$ cat src/rtl/pcram_loader_if.sv
`default_nettype none
// ============================================================================
// Module   : pcram_loader_if
// Purpose  : valid/ready word stream from the host link into the loader.
// Revision : 1.0 - initial release
// ============================================================================
interface pcram_loader_if #(
   parameter int FetchBits = 8
) ();
   logic [FetchBits-1:0] Loader_InData;
   logic                 Loader_InValid;
   logic                 Loader_InReady;

   modport master (
      output Loader_InData,
      output Loader_InValid,
      input  Loader_InReady
   );

   modport slave (
      input  Loader_InData,
      input  Loader_InValid,
      output Loader_InReady
   );
endinterface
`default_nettype wire

$ cat src/rtl/pcram_loader.sv
`default_nettype none
// ============================================================================
// Module   : pcram_loader
// Purpose  : receives a framed program, writes it into the program RAM,
//            reads it back to verify, and halts the cores until it is valid.
// Revision : 1.0 - initial release
// ============================================================================
module pcram_loader #(
   parameter int CounterBits = 6,
   parameter int FetchBits   = 8
) (
   input  wire                    CLK,
   input  wire                    RSTn,
   pcram_loader_if.slave          stream,
   input  wire                    Loader_Start,
   input  wire                    Loader_Abort,
   output logic                   Loader_Busy,
   output logic                   Loader_Done,
   output logic                   Loader_Error,
   output logic                   Cores_Halt,
   input  wire  [CounterBits-1:0] Core_InstructionAddr,
   output logic                   PCRam_WE,
   output logic                   PCRam_EN,
   output logic [CounterBits-1:0] PCRam_ProgrammerAddr,
   output logic [FetchBits-1:0]   PCRam_ProgrammerData,
   output logic [CounterBits-1:0] PCRam_InstructionAddr,
   input  wire  [FetchBits-1:0]   PCRam_OutputData
);

   typedef enum logic [3:0] {
      S_IDLE     = 4'd0,
      S_HDR_ADDR = 4'd1,
      S_HDR_LEN  = 4'd2,
      S_DATA     = 4'd3,
      S_CSUM     = 4'd4,
      S_VERIFY   = 4'd5,
      S_CHECK    = 4'd6,
      S_DONE     = 4'd7,
      S_ERROR    = 4'd8
   } state_t;

   state_t                 r_state;
   state_t                 w_next;
   logic [CounterBits-1:0] r_base;
   logic [CounterBits-1:0] r_len;
   logic [CounterBits-1:0] r_cnt;
   logic [CounterBits-1:0] r_wptr;
   logic [CounterBits-1:0] r_rptr;
   logic [FetchBits-1:0]   r_wsum;
   logic [FetchBits-1:0]   r_rsum;
   logic [FetchBits-1:0]   r_csum;
   logic                   r_prog_valid;
   logic                   r_error;

   logic                   w_rx;
   logic                   w_accept;
   logic                   w_last;
   logic                   w_sums_ok;

   // Abort masks ready so an in-flight word is neither accepted nor written.
   assign w_rx      = (r_state == S_HDR_ADDR) || (r_state == S_HDR_LEN) ||
                      (r_state == S_DATA)     || (r_state == S_CSUM);
   assign w_accept  = stream.Loader_InValid && stream.Loader_InReady;
   assign w_last    = (r_cnt == r_len);
   assign w_sums_ok = (r_wsum == r_csum) && (r_rsum == r_csum);

   always_comb begin
      w_next = r_state;
      case (r_state)
         S_IDLE:     if (Loader_Start) w_next = S_HDR_ADDR;
         S_HDR_ADDR: if (w_accept) w_next = S_HDR_LEN;
         S_HDR_LEN:  if (w_accept) w_next = S_DATA;
         S_DATA:     if (w_accept && w_last) w_next = S_CSUM;
         S_CSUM:     if (w_accept) w_next = S_VERIFY;
         S_VERIFY:   if (w_last) w_next = S_CHECK;
         S_CHECK:    w_next = w_sums_ok ? S_DONE : S_ERROR;
         S_DONE:     w_next = S_IDLE;
         S_ERROR:    w_next = S_IDLE;
         default:    w_next = S_IDLE;
      endcase
      if (Loader_Abort && (r_state != S_IDLE) && (r_state != S_ERROR))
         w_next = S_ERROR;
   end

   always_ff @(posedge CLK or negedge RSTn) begin
      if (!RSTn) r_state <= S_IDLE;
      else       r_state <= w_next;
   end

   always_ff @(posedge CLK or negedge RSTn) begin
      if (!RSTn) begin
         r_base       <= '0;
         r_len        <= '0;
         r_cnt        <= '0;
         r_wptr       <= '0;
         r_rptr       <= '0;
         r_wsum       <= '0;
         r_rsum       <= '0;
         r_csum       <= '0;
         r_prog_valid <= 1'b0;
         r_error      <= 1'b0;
      end else begin
         case (r_state)
            S_IDLE: begin
               if (Loader_Start) begin
                  r_error      <= 1'b0;
                  r_prog_valid <= 1'b0;
                  r_wsum       <= '0;
                  r_rsum       <= '0;
               end
            end
            S_HDR_ADDR: begin
               if (w_accept) begin
                  r_base <= stream.Loader_InData[CounterBits-1:0];
                  r_wptr <= stream.Loader_InData[CounterBits-1:0];
               end
            end
            S_HDR_LEN: begin
               if (w_accept) begin
                  r_len <= stream.Loader_InData[CounterBits-1:0];
                  r_cnt <= '0;
               end
            end
            S_DATA: begin
               if (w_accept) begin
                  r_wsum <= r_wsum + stream.Loader_InData;
                  r_wptr <= r_wptr + 1'b1;
                  r_cnt  <= r_cnt + 1'b1;
               end
            end
            S_CSUM: begin
               if (w_accept) begin
                  r_csum <= stream.Loader_InData;
                  r_rptr <= r_base;
                  r_cnt  <= '0;
                  r_rsum <= '0;
               end
            end
            S_VERIFY: begin
               r_rsum <= r_rsum + PCRam_OutputData;
               r_rptr <= r_rptr + 1'b1;
               r_cnt  <= r_cnt + 1'b1;
            end
            default: ;
         endcase
         if ((r_state == S_CHECK) && (w_next == S_DONE))
            r_prog_valid <= 1'b1;
         if ((w_next == S_ERROR) && (r_state != S_ERROR))
            r_error <= 1'b1;
      end
   end

   assign stream.Loader_InReady = w_rx && !Loader_Abort;
   assign Loader_Busy           = (r_state != S_IDLE);
   assign Loader_Done           = (r_state == S_DONE);
   assign Loader_Error          = r_error;
   assign Cores_Halt            = !r_prog_valid;

   assign PCRam_WE              = (r_state == S_DATA) && w_accept;
   assign PCRam_EN              = (r_state == S_DATA) && w_accept;
   assign PCRam_ProgrammerAddr  = r_wptr;
   assign PCRam_ProgrammerData  = stream.Loader_InData;
   assign PCRam_InstructionAddr = (r_state == S_VERIFY) ? r_rptr : Core_InstructionAddr;

endmodule
`default_nettype wire

$ cat src/flat_wrapper.sv
// flat-port wrapper written by rule: the top's interface ports become plain ports
module pcram_loader_flat 
#(
   parameter int CounterBits = 6,
   parameter int FetchBits   = 8
)
  (CLK, RSTn, Loader_Start, Loader_Abort, Loader_Busy, Loader_Done, Loader_Error, Cores_Halt, Core_InstructionAddr, PCRam_WE, PCRam_EN, PCRam_ProgrammerAddr, PCRam_ProgrammerData, PCRam_InstructionAddr, PCRam_OutputData, stream_Loader_InData, stream_Loader_InValid, stream_Loader_InReady);
  pcram_loader_if #(.FetchBits(FetchBits)) stream_i ();
  input  wire CLK;
  input  wire RSTn;
  input  wire Loader_Start;
  input  wire Loader_Abort;
  output logic Loader_Busy;
  output logic Loader_Done;
  output logic Loader_Error;
  output logic Cores_Halt;
  input  wire  [CounterBits-1:0] Core_InstructionAddr;
  output logic PCRam_WE;
  output logic PCRam_EN;
  output logic [CounterBits-1:0] PCRam_ProgrammerAddr;
  output logic [FetchBits-1:0] PCRam_ProgrammerData;
  output logic [CounterBits-1:0] PCRam_InstructionAddr;
  input  wire  [FetchBits-1:0] PCRam_OutputData;
  input wire logic [$bits(stream_i.Loader_InData)-1:0] stream_Loader_InData;
  input wire logic [$bits(stream_i.Loader_InValid)-1:0] stream_Loader_InValid;
  output wire logic [$bits(stream_i.Loader_InReady)-1:0] stream_Loader_InReady;
  assign stream_i.Loader_InData = stream_Loader_InData;
  assign stream_i.Loader_InValid = stream_Loader_InValid;
  assign stream_Loader_InReady = stream_i.Loader_InReady;
  pcram_loader #(.CounterBits(CounterBits), .FetchBits(FetchBits)) u_core (.CLK(CLK), .RSTn(RSTn), .stream(stream_i), .Loader_Start(Loader_Start), .Loader_Abort(Loader_Abort), .Loader_Busy(Loader_Busy), .Loader_Done(Loader_Done), .Loader_Error(Loader_Error), .Cores_Halt(Cores_Halt), .Core_InstructionAddr(Core_InstructionAddr), .PCRam_WE(PCRam_WE), .PCRam_EN(PCRam_EN), .PCRam_ProgrammerAddr(PCRam_ProgrammerAddr), .PCRam_ProgrammerData(PCRam_ProgrammerData), .PCRam_InstructionAddr(PCRam_InstructionAddr), .PCRam_OutputData(PCRam_OutputData));
endmodule
$ cat config.mk
export PLATFORM = ihp-sg13g2
export DESIGN_NAME = pcram_loader_flat
export DESIGN_NICKNAME = d
export VERILOG_FILES = /design/src/rtl/pcram_loader_if.sv /design/src/rtl/pcram_loader.sv /design/src/flat_wrapper.sv
export SDC_FILE = /design/constraint.sdc
export NUM_CORES = 1
export LEC_CHECK = 0
export BUFFER_PORTS_ARGS = -buffer_cell sg13g2_buf_4
export CAP_MARGIN = 20
export CORE_UTILIZATION = 38
export DETAILED_ROUTE_END_ITERATION = 7
export PLACE_DENSITY = 0.66
export SYNTH_ARGS = -nofsm -noshare
export SYNTH_HDL_FRONTEND = slang
export SYNTH_SLANG_ARGS = --single-unit
$ cat constraint.sdc
create_clock -name CLK -period 1.7 [get_ports CLK]
set_clock_uncertainty 0.1 [all_clocks]
set_input_delay 0.34 -clock CLK [delete_from_list [all_inputs] [get_ports CLK]]
set_output_delay 0.34 -clock CLK [all_outputs]
set_load 0.01 [all_outputs]
==> results of run 1 <==
==> synthesized netlist by cell type (all sizes together) (10+ instances only) <==
| cell type | number |
|---|---|
| buf | 52 |
| or3 | 10 |
| nor2b | 14 |
| or2 | 10 |
| o21ai | 45 |
| nor3 | 24 |
| a21o | 17 |
| dfrbpq | 60 |
| nor2 | 36 |
| a22oi | 10 |
| nand2 | 36 |
| mux2 | 24 |
| inv | 17 |
| nand3 | 27 |
| xnor2 | 15 |
| a21oi | 30 |
==> critical path, delay by kind of cell (launching register included) <==
kind / cells / cell delay, ns
flip-flops: 1 / 0.20
AO/OA/AOI/OAI: 1 / 0.09
AND/OR/NAND/NOR: 2 / 0.26
buffers and inverters: 3 / 0.30
==> cells by family after synthesis <==
family,Yosys count,synth area share
and+or+nand+nor,194,0.243
buffers and inverters,69,0.0916
AOI/OAI and AO/OA,109,0.154
DFF,60,0.406
xor gates and xnor gates,23,0.0461
muxes,24,0.0601
==> stage by stage <==
step	setup WS [ns]	setup TNS [ns]	power, mW	instance area (µm²)	util
finish	0.0818	0	4.92	8330	0.444
global route	-0.00487	-0.00487	5.17	8330	0.444
CTS	0.00387	0	4.93	8290	0.442
detailed placement	-0.0615	-0.0615	3.78	7850	0.419
global placement	0.0300	0	3.75	7850	0.419
floorplan	0.186	0	3.38	7250	-
==> layer usage <==
layer	vias up	GRT usage
Metal2	1651	0.172
Metal1	1851	-
Metal4	0	0
Metal3	99	0.104
Metal5	-	0
==> registers in the layout, indices dropped and copies added (netlist names) <==
signal / flops
u_core.r_csum: 8
u_core.Loader_Error: 1
u_core.r_rptr: 6
u_core.r_rsum: 8
u_core.r_len: 6
u_core.r_cnt: 6
u_core.r_base: 6
u_core.r_state: 4
u_core.r_wsum: 8
u_core.PCRam_ProgrammerAddr: 6
u_core.r_prog_valid: 1
==> layout make-up <==
class	count	area, µm²	area share
Clock buffer	17	392	0.0470
Clock inverter	4	21.8	0.00261
Inverter	17	94.3	0.0113
Multi-Input combinational cell	350	3670	0.441
Sequential cell	60	2940	0.353
Timing Repair Buffer	107	1200	0.145
==> how the worst min path moves through the flow <==
stage	startpoint	end	slack, ns	cells past startpoint
2_1_floorplan	u_core.r_rptr[3]$_DFFE_PN0P_	u_core.r_rptr[3]$_DFFE_PN0P_	0.16	2
3_3_place_gp	u_core.r_rptr[3]$_DFFE_PN0P_	u_core.r_rptr[3]$_DFFE_PN0P_	0.18	2
3_5_place_dp	u_core.r_rptr[3]$_DFFE_PN0P_	u_core.r_rptr[3]$_DFFE_PN0P_	0.18	2
4_1_cts	PCRam_OutputData[0]	u_core.r_rsum[0]$_DFFE_PN0P_	0.08	3
5_1_grt	PCRam_OutputData[0]	u_core.r_rsum[0]$_DFFE_PN0P_	0.08	3
6_report	PCRam_OutputData[0]	u_core.r_rsum[0]$_DFFE_PN0P_	0.1	3
==> report_power, final <==
part	switching [mW]	total, mW	internal (mW)
sequential	0.209	2.65	2.45
combinational	0.568	1.14	0.573
clock	0.413	1.13	0.715
==> repair_timing <==
action / in CTS / in global routing
gates resized for setup: 4 / 6
endpoints found under the setup margin: 8 / 10
pin swaps: 1 / 1
setup buffers: 2 / 2
==> impl_metrics.ini, run 1 <==
[cells_and_area]
post_route_cells_drive_above_1_share = 0.175
final_common_cell = dfrbpq_1
area_growth_pct = 14.9
fillers = 1140
finalNetCount = 580
diodes = 0
final_cells = 555
mostFrequentLayoutCells = dfrbpq_1 (57), buf_4 (54), buf_1 (46), o21ai_1 (45), nand2_1 (36)

[sta]
slew_headroom = 0.893
final_hold_viol_count = 0
holdWs_ns = 0.0969
period_share = 0.952
fmax_mhz = 618
drv_fanout = 1
slew_violations = 0
setup_viol_count_final = 0
worst_slew_pin_slew_ns = 0.268
min_period_ns = 1.62
rsz0062_at_grt = true

[worst_hold_path]
hold_class = primary input to flop

[synthesis]
synth_top_area_share = 0.406
synth_area_leader_cell = dfrbpq_1
syn_area_per_cell_um2 = 15.1
synth.distinct_cells = 35
synth.area.top_cells = dfrbpq_1 (41%), mux2_1 (6.0%), o21ai_1 (5.6%)
synth_seq_area_share = 0.406
yosys_warnings = 1
syn_inst = 479
ys.flop_type = dfrbpq_1
synthesis.area_um2 = 7250
synth-seq-cells = 60
synthesis.nets = 506

[clocking]
clock_path_buffers = 2
cts_root_buf = buf_4
htree_levels = 4
clkTransAtPathRegs_ns = 0.03
clkSinkCount = 60
ctsHoldBuffers = 0
clk_latency_ns = 0.33
cts_inserted_buffers = 17
cts_tree = built

[power_and_ir_drop]
p_leak_nw = 699
ir_drop_mv = 6.47
powerDensity_nw_per_um2 = 591

[critical_path]
reg2reg_setup_slack_ns = 0.17
critPathMaxStageDelay_ns = 0.20
path_cells = nand2b_2 > nand2b_2 > buf_8 > buf_8 > o21ai_1 > buf_4
arrival_ns = 1.18
endpoint_kind = output pin
r2r-start = u_core.r_rsum[0]$_DFFE_PN0P_
r2r-end = u_core.r_rsum[5]$_DFFE_PN0P_
cp_max_fo = 8
crit_start = u_core.r_state[3]$_DFF_PN0_
crit_path_end = PCRam_InstructionAddr[1]
cp_slowest_cell = dfrbpq_2
crit_type = flop to output pin
worst_setup_path_start_kind = flop
r2r_cells = 7
cp.required_ns = 1.26

[die]
initial_utilization = 0.387
core_um2 = 18700
num_tap_cells = 0
fp.dieW_um = 173
die_area_um2 = 30000
rows = 36
ios = 54
die_y_um = 173

[grt]
grt.total_usage = 0.0671
grt_max_degree = 17
grt_pass1_vias = 3576
grt_overflow = 0
antenna_found_initial = 0
grt_pass1_wl_mm = 23.2

[route]
routed-wl-metal3_mm = 6.34
drt-metal2-wl_mm = 7.72
wl_mm = 14.4
wl_per_cell_um = 26.0
top_layer_used = Metal4
via_count = 3601
drt_iter0_markers = 258
drc_errors = 0
first_pass_iters = 4
final_antenna_net_count = 0
via_per_inst = 6.49
wl_metal4_um = 380

[placement]
gp_congestion = 0.495
dp.cells = 530
place_hpwl_mm = 11.2
portBuffers = 53

[run_status]
violations = max-fanout violations
status = complete, but fails checks

[job]
max_cap_viol_count = 0
Note: power is estimated with default switching activity, not from simulation.
==> inputs of run 2 (changes only) <==
--- a/config.mk
+++ b/config.mk
@@ -9,7 +9,8 @@
 export CAP_MARGIN = 20
 export CORE_UTILIZATION = 38
 export DETAILED_ROUTE_END_ITERATION = 7
-export PLACE_DENSITY = 0.66
+export PLACE_DENSITY_LB_ADDON = 0.08
+export RECOVER_POWER = 25
 export SYNTH_ARGS = -nofsm -noshare
 export SYNTH_HDL_FRONTEND = slang
 export SYNTH_SLANG_ARGS = --single-unit
==> constraint.sdc (replaced) <==
create_clock -name CLK -period 1.4 [get_ports CLK]
set_clock_uncertainty 0.1 [all_clocks]
set_input_delay 0.28 -clock CLK [delete_from_list [all_inputs] [get_ports CLK]]
set_output_delay 0.28 -clock CLK [all_outputs]
set_load 0.01 [all_outputs]
==> run 2 against run 1 <==
Net effect:
- the run ends with max-fanout violations, negative setup slack unresolved
- global-route usage is 0.66 points higher
- flip-flop and latch count stayed put
- via count is 7.6% higher
- combinational power is 54% higher
- worst setup slack worse by 0.22 ns
- critical path depth stayed put
- critical endpoint is now PCRam_InstructionAddr[0]
==> impl_metrics.ini, run 2 (synthesis gave the netlist of run 1 again) <==
[grt]
grt_pass1_wl_mm = 25.4
grt_pass1_vias = 4010
grt_max_degree = 17
antenna_found_initial = 0
grt_overflow = 0
grt.total_usage = 0.0736

[cells_and_area]
fin_area_um2 = 9490
post_route_cells_drive_above_1_share = 0.240
area_growth_pct = 31.0
multi_input_area_um2 = 3770
regArea_um2 = 2960
finalNetCount = 683
reg.largest.list = u_core.r_csum: 8 flops, u_core.r_rsum: 8 flops, u_core.r_wsum: 8 flops
final_common_cell = buf_1
fillers = 1119
diodes = 0
mostFrequentLayoutCells = buf_1 (113), buf_4 (56), dfrbpq_1 (51), o21ai_1 (45), nand2_1 (35)

[job]
max_cap_viol_count = 0

[route]
final_antenna_net_count = 0
drt_iter0_markers = 235
drc_errors = 0
via_count = 3873
wl_per_cell_um = 24.4
wl_mm = 16.1
first_pass_iters = 4
via_per_inst = 5.89

[critical_path]
cp_max_fo = 3
endpoint_kind = output pin
critPathMaxStageDelay_ns = 0.18
worst_setup_path_start_kind = flop
reg2reg_setup_slack_ns = -0.04
r2r_cells = 9
cpMostUsedCell = buf_8
path_cells = nand2b_1 > buf_2 > nor2b_2 > buf_8 > mux2_1 > buf_8
arrival_ns = 1.16
cp_slowest_cell = dfrbpq_2
r2r-end = u_core.r_prog_valid$_DFFE_PN0P_
crit_type = flop to output pin
cp.required_ns = 1.02
r2r-start = u_core.r_rsum[2]$_DFFE_PN0P_

[die]
die_area_um2 = 30000
die_y_um = 173
initial_utilization = 0.387
fp.dieW_um = 173
ios = 54
rows = 36
core_um2 = 18700
num_tap_cells = 0

[power_and_ir_drop]
ir_drop_mv = 10.2
power_mw = 6.33
p_leak_nw = 637
powerDensity_nw_per_um2 = 667

[placement]
place_hpwl_mm = 12.0
gp_congestion = 0.484
placed_area_um2 = 8450
portBuffers = 53

[worst_hold_path]
hold_end = u_core.r_csum[7]$_DFFE_PN0P_
min_from = stream_Loader_InData[7]
hold_class = primary input to flop
hold_depth = 2

[sta]
slew_headroom = 0.897
setup_viol_count_final = 17
drv_fanout = 1
fmax_mhz = 648
slew_violations = 0
period_share = 1.10
rsz0062_at_grt = true
setup_ws_ns = -0.142
worst_slew_pin_slew_ns = 0.259
holdWs_ns = 0.0617
min_period_ns = 1.54
fin_setup_tns_ns = -1.07
final_hold_viol_count = 0

[clocking]
cts_root_buf = buf_4
clk_latency_ns = 0.33
clock_path_buffers = 2
ctsHoldBuffers = 0
cts_tree = built
htree_levels = 4
clkTransAtPathRegs_ns = 0.03
cts_inserted_buffers = 17
clkSinkCount = 60

[run_status]
status = complete, but fails checks
violations = max-fanout violations, negative setup slack
## run 2: critical path, delay by kind of cell (launching register included)
family	cells	cell delay (ns)
flops	1	0.18
simple gates	2	0.19
buf+inv	3	0.28
mux	1	0.17
## run 2: layout make-up
type / count / area share
multi-input combinational: 350 / 0.397
sequential: 60 / 0.311
timing repair buffer: 210 / 0.238
clock buffer: 17 / 0.0413
inverter: 17 / 0.0103
clock inverter: 4 / 0.00229
## run 2: where the power goes
part | internal (mW) | switching [mW] | total (mW)
sequential | 2.97 | 0.214 | 3.19
combinational | 0.949 | 0.816 | 1.76
clock | 0.868 | 0.512 | 1.38
total | 4.79 | 1.54 | 6.33
## run 2: repair_timing
| item | 4_1_cts | 5_1_grt |
|---|---|---|
| pin swaps | 21 | 21 |
| endpoints found under the setup margin | 24 | 42 |
| setup buffers | 37 | 13 |
| gates resized for setup | 40 | 27 |
## run 2: worst max-delay path by stage
stage / start / to / slack (ns) / depth (start not counted)
after detailed placement: stream_Loader_InData[0] / u_core.r_wsum[7]$_DFFE_PN0P_ / -0.12 / 9
after global routing: u_core.r_state[1]$_DFF_PN0_ / PCRam_InstructionAddr[3] / -0.24 / 7
after CTS: u_core.r_state[1]$_DFF_PN0_ / PCRam_InstructionAddr[4] / -0.13 / 7
final: u_core.r_state[3]$_DFF_PN0_ / PCRam_InstructionAddr[0] / -0.14 / 6
after global placement: u_core.r_rsum[0]$_DFFE_PN0P_ / u_core.r_prog_valid$_DFFE_PN0P_ / -0.08 / 8
after floorplan: stream_Loader_InData[1] / u_core.r_wsum[5]$_DFFE_PN0P_ / 0.003 / 9
## run 2: metal layers
metal	track usage	wire length, µm	vias to the layer above
Metal3	0.117	7000	69
Metal2	0.182	8650	1748
Metal5	0	0	-
Metal1	-	-	2056
Metal4	0.00360	405	0
## run 2: metrics by stage
step | setup slack (ns) | util | cells
2_1_floorplan | 0.00309 | - | 479
4_1_cts | -0.126 | 0.497 | 651
3_5_place_dp | -0.124 | 0.451 | 598
5_1_grt | -0.238 | 0.506 | 658
3_3_place_gp | -0.0833 | 0.451 | 598
6_report | -0.142 | 0.506 | 658
